[config.mk]
export PLATFORM = asap7
export DESIGN_NAME = mvu_rdc_reader
export DESIGN_NICKNAME = d
export VERILOG_FILES = /design/src/rtl/mvu_rdc_reader.sv
export SDC_FILE = /design/constraint.sdc
export NUM_CORES = 1
export LEC_CHECK = 0
export BUFFER_PORTS_ARGS = -buffer_cell BUFx2_ASAP7_75t_R
export CAP_MARGIN = 20
export CORE_UTILIZATION = 64
export CORNER = BC
export CTS_CLUSTER_DIAMETER = 8
export DETAILED_ROUTE_END_ITERATION = 16
export GPL_TIMING_DRIVEN = 0
export PLACE_DENSITY = 0.95
export SYNTH_ARGS = -nofsm -noshare
export SYNTH_HDL_FRONTEND = slang
export SYNTH_SLANG_ARGS = --single-unit
[constraint.sdc]
# times in ps, capacitances in fF
create_clock -name clk -period 540 [get_ports clk]
set_input_delay 162 -clock clk [delete_from_list [all_inputs] [get_ports clk]]
set_output_delay 162 -clock clk [all_outputs]
set_load 5 [all_outputs]
[src/rtl/mvu_rdc_reader.sv]
// mvu_rdc_reader
// Streams a burst of words out of the MVU data memory. A command supplies a
// start address and a word count. The block issues one read per cycle while
// there is room downstream, follows each read through the fixed memory
// latency, and buffers the returned words in a small FIFO for the consumer.
//
// Ports
//   clk, rst_n             clock, asynchronous active-low reset
//   cmd_valid/ready        command handshake; cmd_baddr start, cmd_len count
//   mvu_rdc_en/grnt/addr   memory read request handshake
//   mvu_rdc_word           read data, RD_LAT cycles after the grant
//   out_valid/ready        output handshake; out_data word, out_last tag
//   busy                   a command is in progress
//   done                   one-cycle pulse when a command completes
//
// state    | meaning
// ---------+-------------------------------------------------------------
// ST_IDLE  | waiting for a command; cmd_ready high
// ST_REQ   | issuing reads while FIFO plus in-flight reads leave room
// ST_DRAIN | all reads issued; waiting for the last word to be popped
module mvu_rdc_reader #(
  parameter int BDBANKA    = 15,
  parameter int BDBANKW    = 64,
  parameter int RD_LAT     = 2,
  parameter int FIFO_DEPTH = 4
) (
  input  logic               clk,
  input  logic               rst_n,
  input  logic               cmd_valid,
  output logic               cmd_ready,
  input  logic [BDBANKA-1:0] cmd_baddr,
  input  logic [15:0]        cmd_len,
  output logic               mvu_rdc_en,
  input  logic               mvu_rdc_grnt,
  output logic [BDBANKA-1:0] mvu_rdc_addr,
  input  logic [BDBANKW-1:0] mvu_rdc_word,
  output logic               out_valid,
  input  logic               out_ready,
  output logic [BDBANKW-1:0] out_data,
  output logic               out_last,
  output logic               busy,
  output logic               done
);

  localparam int PW = $clog2(FIFO_DEPTH);
  // wide enough for FIFO occupancy plus every in-flight read
  localparam int CW = $clog2(FIFO_DEPTH + RD_LAT + 1) + 1;

  typedef enum logic [1:0] {ST_IDLE, ST_REQ, ST_DRAIN} state_e;

  state_e               state_q, state_d;
  logic [BDBANKA-1:0]   addr_q, addr_d;
  logic [15:0]          rem_q, rem_d;
  logic [RD_LAT-1:0]    vld_q, vld_d;
  logic [RD_LAT-1:0]    lst_q, lst_d;
  logic                 done_q, done_d;

  logic [BDBANKW-1:0]   fifo_data_q [FIFO_DEPTH];
  logic [FIFO_DEPTH-1:0] fifo_last_q;
  logic [PW-1:0]        wptr_q, rptr_q;
  logic [CW-1:0]        occ_q;

  logic [CW-1:0]        inflight;
  logic                 room;
  logic                 req_en;
  logic                 req_acc;
  logic                 push;
  logic                 pop;

  always_comb begin
    inflight = '0;
    for (int i = 0; i < RD_LAT; i++) begin
      inflight = inflight + CW'(vld_q[i]);
    end
  end

  // Reads are only issued when every outstanding word already has a FIFO
  // slot reserved, so the FIFO cannot overflow whatever the consumer does.
  assign room    = (occ_q + inflight) < CW'(FIFO_DEPTH);
  assign req_en  = (state_q == ST_REQ) && room;
  assign req_acc = req_en && mvu_rdc_grnt;
  assign push    = vld_q[RD_LAT-1];
  assign pop     = out_valid && out_ready;

  always_comb begin
    state_d   = state_q;
    addr_d    = addr_q;
    rem_d     = rem_q;
    done_d    = 1'b0;
    cmd_ready = 1'b0;
    busy      = 1'b0;
    case (state_q)
      ST_IDLE: begin
        cmd_ready = 1'b1;
        if (cmd_valid) begin
          if (cmd_len == 16'd0) begin
            done_d = 1'b1;
          end else begin
            addr_d  = cmd_baddr;
            rem_d   = cmd_len;
            state_d = ST_REQ;
          end
        end
      end
      ST_REQ: begin
        busy = 1'b1;
        if (req_acc) begin
          addr_d = addr_q + BDBANKA'(1);
          rem_d  = rem_q - 16'd1;
          if (rem_q == 16'd1) state_d = ST_DRAIN;
        end
      end
      ST_DRAIN: begin
        busy = 1'b1;
        if (pop && out_last) begin
          state_d = ST_IDLE;
          done_d  = 1'b1;
        end
      end
      default: state_d = ST_IDLE;
    endcase
  end

  // Each granted read walks this pipe; it lands in the FIFO when it
  // reaches the last stage, exactly RD_LAT cycles after its grant.
  always_comb begin
    vld_d    = '0;
    lst_d    = '0;
    vld_d[0] = req_acc;
    lst_d[0] = req_acc && (rem_q == 16'd1);
    for (int i = 1; i < RD_LAT; i++) begin
      vld_d[i] = vld_q[i-1];
      lst_d[i] = lst_q[i-1];
    end
  end

  always_ff @(posedge clk or negedge rst_n) begin
    if (!rst_n) begin
      state_q <= ST_IDLE;
      addr_q  <= '0;
      rem_q   <= '0;
      vld_q   <= '0;
      lst_q   <= '0;
      done_q  <= 1'b0;
    end else begin
      state_q <= state_d;
      addr_q  <= addr_d;
      rem_q   <= rem_d;
      vld_q   <= vld_d;
      lst_q   <= lst_d;
      done_q  <= done_d;
    end
  end

  always_ff @(posedge clk or negedge rst_n) begin
    if (!rst_n) begin
      for (int i = 0; i < FIFO_DEPTH; i++) fifo_data_q[i] <= '0;
      fifo_last_q <= '0;
      wptr_q      <= '0;
      rptr_q      <= '0;
      occ_q       <= '0;
    end else begin
      if (push) begin
        fifo_data_q[wptr_q] <= mvu_rdc_word;
        fifo_last_q[wptr_q] <= lst_q[RD_LAT-1];
        wptr_q              <= wptr_q + PW'(1);
      end
      if (pop) rptr_q <= rptr_q + PW'(1);
      case ({push, pop})
        2'b10:   occ_q <= occ_q + CW'(1);
        2'b01:   occ_q <= occ_q - CW'(1);
        default: occ_q <= occ_q;
      endcase
    end
  end

  assign mvu_rdc_en   = req_en;
  assign mvu_rdc_addr = addr_q;
  assign out_valid    = (occ_q != '0);
  assign out_data     = fifo_data_q[rptr_q];
  assign out_last     = fifo_last_q[rptr_q];
  assign done         = done_q;

endmodule

==> flow_metrics.tcl, run 1 <==
set metrics [dict create \
    synth_top_area_share_pct 49.6 \
    yosysMostFrequentCell "AO21x1" \
    drtAntennaViolNets 0 \
    cts_max_level 2 \
    wl_per_cell_microns 2.34 \
    n_fill_cell 1616 \
    finalSetupTns_ps 0 \
    syn_area_sq_um 234 \
    tightestPinTransition_ps 261 \
    critPathRequiredTime_ps 378 \
    postPlaceCellArea_sq_um 266 \
    clock_path_buffers 3 \
    maxSlewViolCount 0 \
    finalPower_mw 5.08 \
    status "finished, final reports clean" \
    portBuffers 184 \
    stdcell_area_sq_um 275 \
    cellPowerDensity_nw_per_um2 18500 \
    dp_cells 2308 \
    yosysTopAreaCell "DFFASRHQNx1" \
    m4_length_microns 941 \
    grt_max_degree 100 \
    vdd_drop_max_mv 5.25 \
    final_cells 2367 \
    setup_viol 0 \
    die-area_sq_um 446 \
    yosysSeqAreaShare_pct 49.6 \
    grt_pass1_vias 16700 \
    clockRootBuffer "BUFx4" \
    hpwl_microns 3880 \
    synthFlopType "DFFASRHQNx1" \
    ys_types 35 \
    cp-end-kind "primary output" \
    groute.usage.overall_pct 14.7 \
    diodes 0 \
    cts_setup_buffers 0 \
    synth_common_cells "403 x AO21x1, 306 x DFFASRHQNx1, 266 x NOR2x1" \
    core_sq_um 360 \
    p_leak_nw 130 \
    gp_congestion 0.602 \
    hold_violations 0 \
    overflow 0 \
    post-route-period-util_pct 85.2 \
    avgSynthCellArea_sq_um 0.140 \
    path_max_fanout 10 \
    synth-seq-cells 306 \
    dr.pass1.iters 4 \
    row_count 70 \
    timing.fmax_ghz 2.17 \
    initialDrtViolationCount 506 \
    synthArstFlopShare_pct 100 \
    crit_top_cell "BUFx2" \
    hold_buffers 0 \
    synth_area_leaders "DFFASRHQNx1 50%, AO21x1 15%, NOR2x1 9.9%" \
    die_y_microns 21.1 \
    post_cts_resized 0 \
    drive_gt1_share_pct 25.4 \
    drc 0 \
    layout.nets 2305 \
    io_pins 185 \
    post-route-util_pct 76.3 \
    die_x_microns 21.1 \
    grt_pass1_wl_microns 8660 \
    crit_path_top_delay_cell "DFFASRHQNx1" \
    clkLatencyLatePin_ps 70 \
    route.m3.wl_microns 2800 \
    wl_m2_microns 1550 \
    critical_path_class "flip-flop to primary output" \
    finalCriticalPeriod_ps 460 \
    vias 17800 \
    clk_pin_slew_ps 12 \
    initial_utilization_pct 64.9 \
    r2r_setup_slack_ps 296 \
    netlist_instances 1676 \
    rsz0062_at_grt "no" \
    relSlewSlack_pct 18.3 \
    cpPeakStageDelay_ps 39 \
    worstPathArrival_ps 298 \
    max_cap_violations 0 \
    cts_buffers 35 \
    areaGrowthSynthToFinish_pct 17.5 \
    crit_chain "BUFx2 > INVx1 > BUFx2 > NAND2x1 > BUFx2 > BUFx2 > NAND2x1 > BUFx2" \
    finalWirelength_microns 5540 \
    skew_ps 4.53 \
    start_kind "flip-flop" \
    cts_tree "built" \
    routed_via_density 7.53 \
    hold_class "flip-flop to flip-flop" \
    yosysWarningCount 1 \
    cts_sinks 306 \
]
placed cells by master (no fill, tap or decap), types with 3 or more instances in the layout:
cell / netlist / routed
AO21x1: 403 / 403
BUFx2: 116 / 308
DFFASRHQNx1: 306 / 306
TIEHIx1: 1 / 306
NOR2x1: 266 / 266
INVx1: 168 / 168
NAND2x1: 82 / 82
AND2x2: 76 / 76
OA211x2: 75 / 75
BUFx8: 0 / 42
AND3x1: 27 / 27
OA21x2: 22 / 22
OR3x1: 21 / 21
AOI21x1: 14 / 14
AND4x1: 13 / 13
OAI21x1: 11 / 11
OR4x1: 10 / 10
OAI22x1: 10 / 10
BUFx3: 6 / 6
XNOR2x2: 6 / 6
AOI22x1: 6 / 6
AND5x1: 5 / 5
AO32x1: 5 / 5
OA31x2: 5 / 5
BUFx4: 0 / 5
OR3x4: 3 / 3
AO22x1: 3 / 3
OA22x2: 3 / 3
BUFx16f: 0 / 3
routing by layer:
metal,vias to the layer above,GRT usage [%],part of all wire (%)
M2,9418,33.8,28
M1,6307,-,-
M6,0,0,0.018
M4,222,3.64,17
M7,-,0,0
M5,6,4.13,4.4
M3,1863,30.8,50
metrics by stage:
stage | setup slack (ps) | hold slack, ps
floorplan | 195 | 30.8
global placement | -13.9 | 31.0
CTS | 85.6 | 32.1
finish | 79.7 | 32.1
detailed placement | 161 | 31.9
global route | 71.5 | 34.2
path summary, 6_finish.rpt:
kind	from	to	cells after the start
max in group asynchronous	rst_n	fifo_data_q[20]$_DFFE_PN0P_	3
min in group asynchronous	rst_n	fifo_data_q[242]$_DFFE_PN0P_	1
hold reg to reg	lst_q[0]$_DFF_PN0_	lst_q[1]$_DFF_PN0_	1
setup / recovery	state_q[0]$_DFFE_PN0P_	busy	8
setup reg to reg	occ_q[0]$_DFFE_PN0P_	mvu_rdc_addr[7]$_DFFE_PN0P_	7
hold / removal	lst_q[0]$_DFF_PN0_	lst_q[1]$_DFF_PN0_	1
state kept, by name, indices dropped and copies added, names as in the netlist:
register / count
rptr_q: 2
rem_q: 16
wptr_q: 2
mvu_rdc_addr: 15
fifo_data_q: 256
fifo_last_q: 4
occ_q: 4
done: 1
vld_q: 2
state_q: 2
lst_q: 2
where the power goes:
part           internal (mW)  switching, mW
logic                   1.22           1.48
clock network          0.417          0.297
registers               1.36          0.305
critical path, delay by kind of cell (launching register included):
| family | cells | cell delay, ps |
|---|---|---|
| and+or+nand+nor | 2 | 31 |
| DFF | 1 | 39 |
| buffers and inverters | 6 | 147 |
cells by family after synthesis:
family / after synthesis / synth area share (%)
AOI/OAI and AO/OA: 561 / 23.4
and+or+nand+nor: 509 / 19.4
DFF: 306 / 49.6
buffers and inverters: 291 / 7.04
xor gates and xnor gates: 7 / 0.480
adders and majority gates: 1 / 0.0561
other: 1 / 0.0187
cell type report:
type,instances,area (sq um),area share [%]
clock inverters,1,0.0729,0.0265
flip-flops and latches,306,116,42.2
clock buffers,58,8.98,3.27
tie cells,306,13.4,4.87
well taps,140,4.08,1.49
plain buffers,123,9.13,3.32
multi-input cells,1078,101,36.9
inverters,168,7.35,2.67
repair buffers,187,14.4,5.26
No activity file was read; power rests on OpenSTA's default activity.
==> run 2: changes to the inputs <==
--- a/config.mk
+++ b/config.mk
@@ -11,7 +11,6 @@
 export CORNER = BC
 export CTS_CLUSTER_DIAMETER = 8
 export DETAILED_ROUTE_END_ITERATION = 16
-export GPL_TIMING_DRIVEN = 0
 export PLACE_DENSITY = 0.95
 export SYNTH_ARGS = -nofsm -noshare
 export SYNTH_HDL_FRONTEND = slang
==> flow_metrics.tcl, run 2 (same netlist as run 1, synthesis figures left out) <==
set metrics [dict create \
    rsz0062_at_grt "no" \
    overflow 0 \
    p_leak_nw 123 \
    drtAntennaViolNets 0 \
    diodes 0 \
    crit_path_top_delay_cell "DFFASRHQNx1" \
    io_pins 185 \
    hpwl_microns 3000 \
    row_count 70 \
    cts_setup_buffers 0 \
    vias 16600 \
    layout.nets 2197 \
    hold_buffers 0 \
    areaGrowthSynthToFinish_pct 14.0 \
    clockRootBuffer "BUFx4" \
    wl_per_cell_microns 2.12 \
    critPathBufInv 2 \
    cellPowerDensity_nw_per_um2 18500 \
    clock_path_buffers 3 \
    cts_max_level 2 \
    drc 0 \
    finalCriticalPeriod_ps 496 \
    pre_cts_slack_ps 146 \
    grt_pass1_vias 15400 \
    status "finished, final reports clean" \
    finalSetupTns_ps 0 \
    timing.fmax_ghz 2.02 \
    die-area_sq_um 446 \
    cp-end-kind "primary output" \
    hold_class "flip-flop to flip-flop" \
    cts_tree "built" \
    routed_via_density 7.36 \
    clk_pin_slew_ps 12 \
    dp_cells 2199 \
    setup_slack_ps 44.3 \
    cpPeakStageDelay_ps 57 \
    post-route-util_pct 74.0 \
    post_cts_resized 0 \
    relSlewSlack_pct 10.9 \
    max_cap_violations 0 \
    hold_violations 0 \
    post-route-period-util_pct 91.8 \
    vdd_drop_max_mv 7.38 \
    gp_congestion 0.587 \
    path_delay_family "flip-flops" \
    path_max_fanout 98 \
    largest_reg_flops 256 \
    groute.usage.overall_pct 12.8 \
    grt_pass1_wl_microns 7730 \
    n_fill_cell 1640 \
    die_y_microns 21.1 \
    finalWirelength_microns 4790 \
    worstPathArrival_ps 334 \
    cts_sinks 306 \
    r2r_start "vld_q[1]$_DFF_PN0_" \
    dr.pass1.iters 4 \
    setup_viol 0 \
    cp-startpoint "rptr_q[0]$_DFFE_PN0P_" \
    initial_utilization_pct 64.9 \
    clkLatencyLatePin_ps 69 \
    critical_path_class "flip-flop to primary output" \
    finalPower_mw 4.94 \
    skew_ps 4.14 \
    core_sq_um 360 \
    start_kind "flip-flop" \
    final_cells 2259 \
    worstHoldStart "lst_q[0]$_DFF_PN0_" \
    crit_chain "BUFx6f > NAND2x1 > OA211x2 > AO21x1 > BUFx2" \
    final_common_cell "AO21x1" \
    portBuffers 184 \
    final_cell_mix "403 x AO21x1, 306 x DFFASRHQNx1, 306 x TIEHIx1" \
    tightestPinTransition_ps 285 \
    regMostFlops "fifo_data_q" \
    cts_buffers 36 \
    initialDrtViolationCount 382 \
    critPathRequiredTime_ps 378 \
    maxSlewViolCount 0 \
    drive_gt1_share_pct 21.8 \
    die_x_microns 21.1 \
    grt_max_degree 128 \
]
run 2: cell type report:
cell class | instances | area, sq um | area share [%]
Tie cell | 306 | 13.4 | 5.02
Inverter | 168 | 7.35 | 2.75
Tap cell | 140 | 4.08 | 1.53
Clock buffer | 60 | 8.92 | 3.35
Sequential cell | 306 | 116 | 43.5
Timing Repair Buffer | 201 | 15.3 | 5.72
Multi-Input combinational cell | 1078 | 102 | 38.1
run 2: worst reg2reg max path: stages, from the launching register on:
cell and delay (ps):
DFFASRHQNx1 75, INVx1 39, AND3x1 111, BUFx3 55, AND2x2 29, AO21x1 12
run 2: worst paths after layout:
| kind | endpoint | cells past startpoint | slack [ps] |
|---|---|---|---|
| max | out_data[46] | 5 | 44 |
| min | lst_q[1]$_DFF_PN0_ | 1 | 32 |
| max reg2reg | fifo_data_q[254]$_DFFE_PN0P_ | 5 | 203 |
| min reg2reg | lst_q[1]$_DFF_PN0_ | 1 | 32 |
| max in group asynchronous | fifo_data_q[208]$_DFFE_PN0P_ | 2 | 292 |
| min in group asynchronous | fifo_data_q[53]$_DFFE_PN0P_ | 1 | 89 |
run 2: per-stage QoR:
| step | hold slack, ps | instance area [sq um] |
|---|---|---|
| 3_5_place_dp | 31.9 | 258 |
| 2_1_floorplan | 30.8 | 247 |
| 4_1_cts | 32.1 | 267 |
| 6_report | 31.9 | 267 |
| 3_3_place_gp | 31.1 | 258 |
| 5_1_grt | 33.5 | 267 |
run 2: routing by layer:
layer,routed length (microns),track usage [%]
M7,0,0
M3,2440,26.4
M5,179,3.23
M6,0,0
M4,692,3.30
M2,1480,29.9
run 2: power breakdown:
group	internal, mW	total [mW]	switching [mW]	leakage [nW]
Clock	0.409	0.702	0.293	7.49
Sequential	1.36	1.69	0.332	34.5
Combinational	1.19	2.55	1.37	80.9
==> run 3: changes to the inputs <==
==> constraint.sdc (replaced) <==
# times in ps, capacitances in fF
create_clock -name clk -period 590 [get_ports clk]
set_input_delay 177 -clock clk [delete_from_list [all_inputs] [get_ports clk]]
set_output_delay 177 -clock clk [all_outputs]
set_load 5 [all_outputs]
==> flow_metrics.tcl, run 3 (same netlist as run 1, synthesis figures left out) <==
set metrics [dict create \
    initialDrtViolationCount 369 \
    final_common_cell "AO21x1" \
    violations "slew limit" \
    start_kind "flip-flop" \
    drtAntennaViolNets 0 \
    hold_class "flip-flop to flip-flop" \
    areaGrowthSynthToFinish_pct 14.1 \
    hold_buffers 0 \
    cts_buffers 36 \
    cts_sinks 306 \
    max_cap_violations 0 \
    stdcell_area_sq_um 267 \
    postPlaceCellArea_sq_um 258 \
    maxSlewViolCount 53 \
    portBuffers 184 \
    clkLatencyLatePin_ps 71 \
    initial_utilization_pct 64.9 \
    timing.fmax_ghz 2.01 \
    wl_m2_microns 1510 \
    finalSetupTns_ps 0 \
    grt_pass1_vias 15400 \
    wl_per_cell_microns 2.12 \
    clock_path_buffers 3 \
    cts_tree "built" \
    m4_length_microns 691 \
    critPathRequiredTime_ps 413 \
    finalCriticalPeriod_ps 497 \
    vdd_drop_max_mv 4.34 \
    status "complete, but fails checks" \
    cts_setup_buffers 0 \
    rsz0062_at_grt "no" \
    die_y_microns 21.1 \
    layout.nets 2200 \
    grt_max_degree 129 \
    post_cts_resized 0 \
    p_leak_nw 123 \
    hpwl_microns 3070 \
    largest_reg_flops 256 \
    drive_gt1_share_pct 21.8 \
    drc 0 \
    critical_path_class "flip-flop to primary output" \
    die_x_microns 21.1 \
    regMostFlops "fifo_data_q" \
    row_count 70 \
    vias 16800 \
    die-area_sq_um 446 \
    path_max_fanout 63 \
    core_sq_um 360 \
    setup_viol 0 \
    gp_congestion 0.573 \
    cp-end-kind "primary output" \
    diodes 0 \
    pre_cts_slack_ps 183 \
    groute.usage.overall_pct 12.8 \
    io_pins 185 \
    n_fill_cell 1683 \
    hold_violations 0 \
    overflow 0 \
    route.m3.wl_microns 2420 \
    skew_ps 4.42 \
    final_cell_mix "403 x AO21x1, 306 x DFFASRHQNx1, 306 x TIEHIx1" \
    finalWirelength_microns 4790 \
    clk_pin_slew_ps 11 \
    setup_slack_ps 93.0 \
    post-route-period-util_pct 84.2 \
    relSlewSlack_pct -15.0 \
    cellPowerDensity_nw_per_um2 16900 \
    tightestPinTransition_ps 368 \
    clockRootBuffer "BUFx4" \
    cts_max_level 2 \
    routed_via_density 7.44 \
    dr.pass1.iters 4 \
    worstPathArrival_ps 320 \
    grt_pass1_wl_microns 7740 \
]
==> run 3: path summary, 6_finish.rpt <==
check / startpoint / to / slack [ps] / cells past startpoint
hold / removal: lst_q[0]$_DFF_PN0_ / lst_q[1]$_DFF_PN0_ / 32 / 1
setup / recovery: rptr_q[0]$_DFFE_PN0P_ / out_data[27] / 93 / 5
min in group asynchronous: rst_n / fifo_data_q[178]$_DFFE_PN0P_ / 105 / 1
hold reg to reg: lst_q[0]$_DFF_PN0_ / lst_q[1]$_DFF_PN0_ / 32 / 1
max in group asynchronous: rst_n / fifo_data_q[65]$_DFFE_PN0P_ / 310 / 2
setup reg to reg: vld_q[1]$_DFF_PN0_ / fifo_data_q[232]$_DFFE_PN0P_ / 263 / 5
==> run 3: critical path, cell delays in order (launching register included) <==
cell and delay, ps:
DFFASRHQNx1 84, BUFx6f 39, NAND2x1 29, OA211x2 24
AO21x1 12, BUFx2 20
==> run 3: cell type report <==
class                      count  area (sq um)  area share [%]
sequential                   306           116            43.5
multi-input combinational   1078           102            38.1
tie                          306          13.4            5.01
clock buffer                  56          8.53            3.20
inverter                     168          7.35            2.75
tap                          140          4.08            1.53
clock inverter                 3         0.248          0.0929
timing repair buffer         204          15.6            5.84
==> run 3: power breakdown <==
group,switching [mW],total (mW),internal [mW]
Clock,0.270,0.634,0.364
Sequential,0.309,1.55,1.24
Combinational,1.25,2.32,1.07
==> run 3: routing by layer <==
| metal | vias up | GRT usage, % | part of all wire (%) |
|---|---|---|---|
| M4 | 167 | 3.47 | 14 |
| M1 | 6096 | - | - |
| M5 | 0 | 3.09 | 3.5 |
| M7 | - | 0 | 0 |
| M2 | 9076 | 30.3 | 31 |
| M6 | 0 | 0 | 0 |
| M3 | 1473 | 26.2 | 51 |
==> run 3: through the flow <==
stage	instances	utilization, %	hold WS, ps	power [mW]
finish	2261	74.1	32.2	4.51
global route	2261	74.1	33.6	4.64
CTS	2261	74.1	32.7	4.50
detailed placement	2202	71.6	32.4	3.86
global placement	2202	71.6	31.4	3.82
floorplan	1981	-	30.8	3.48
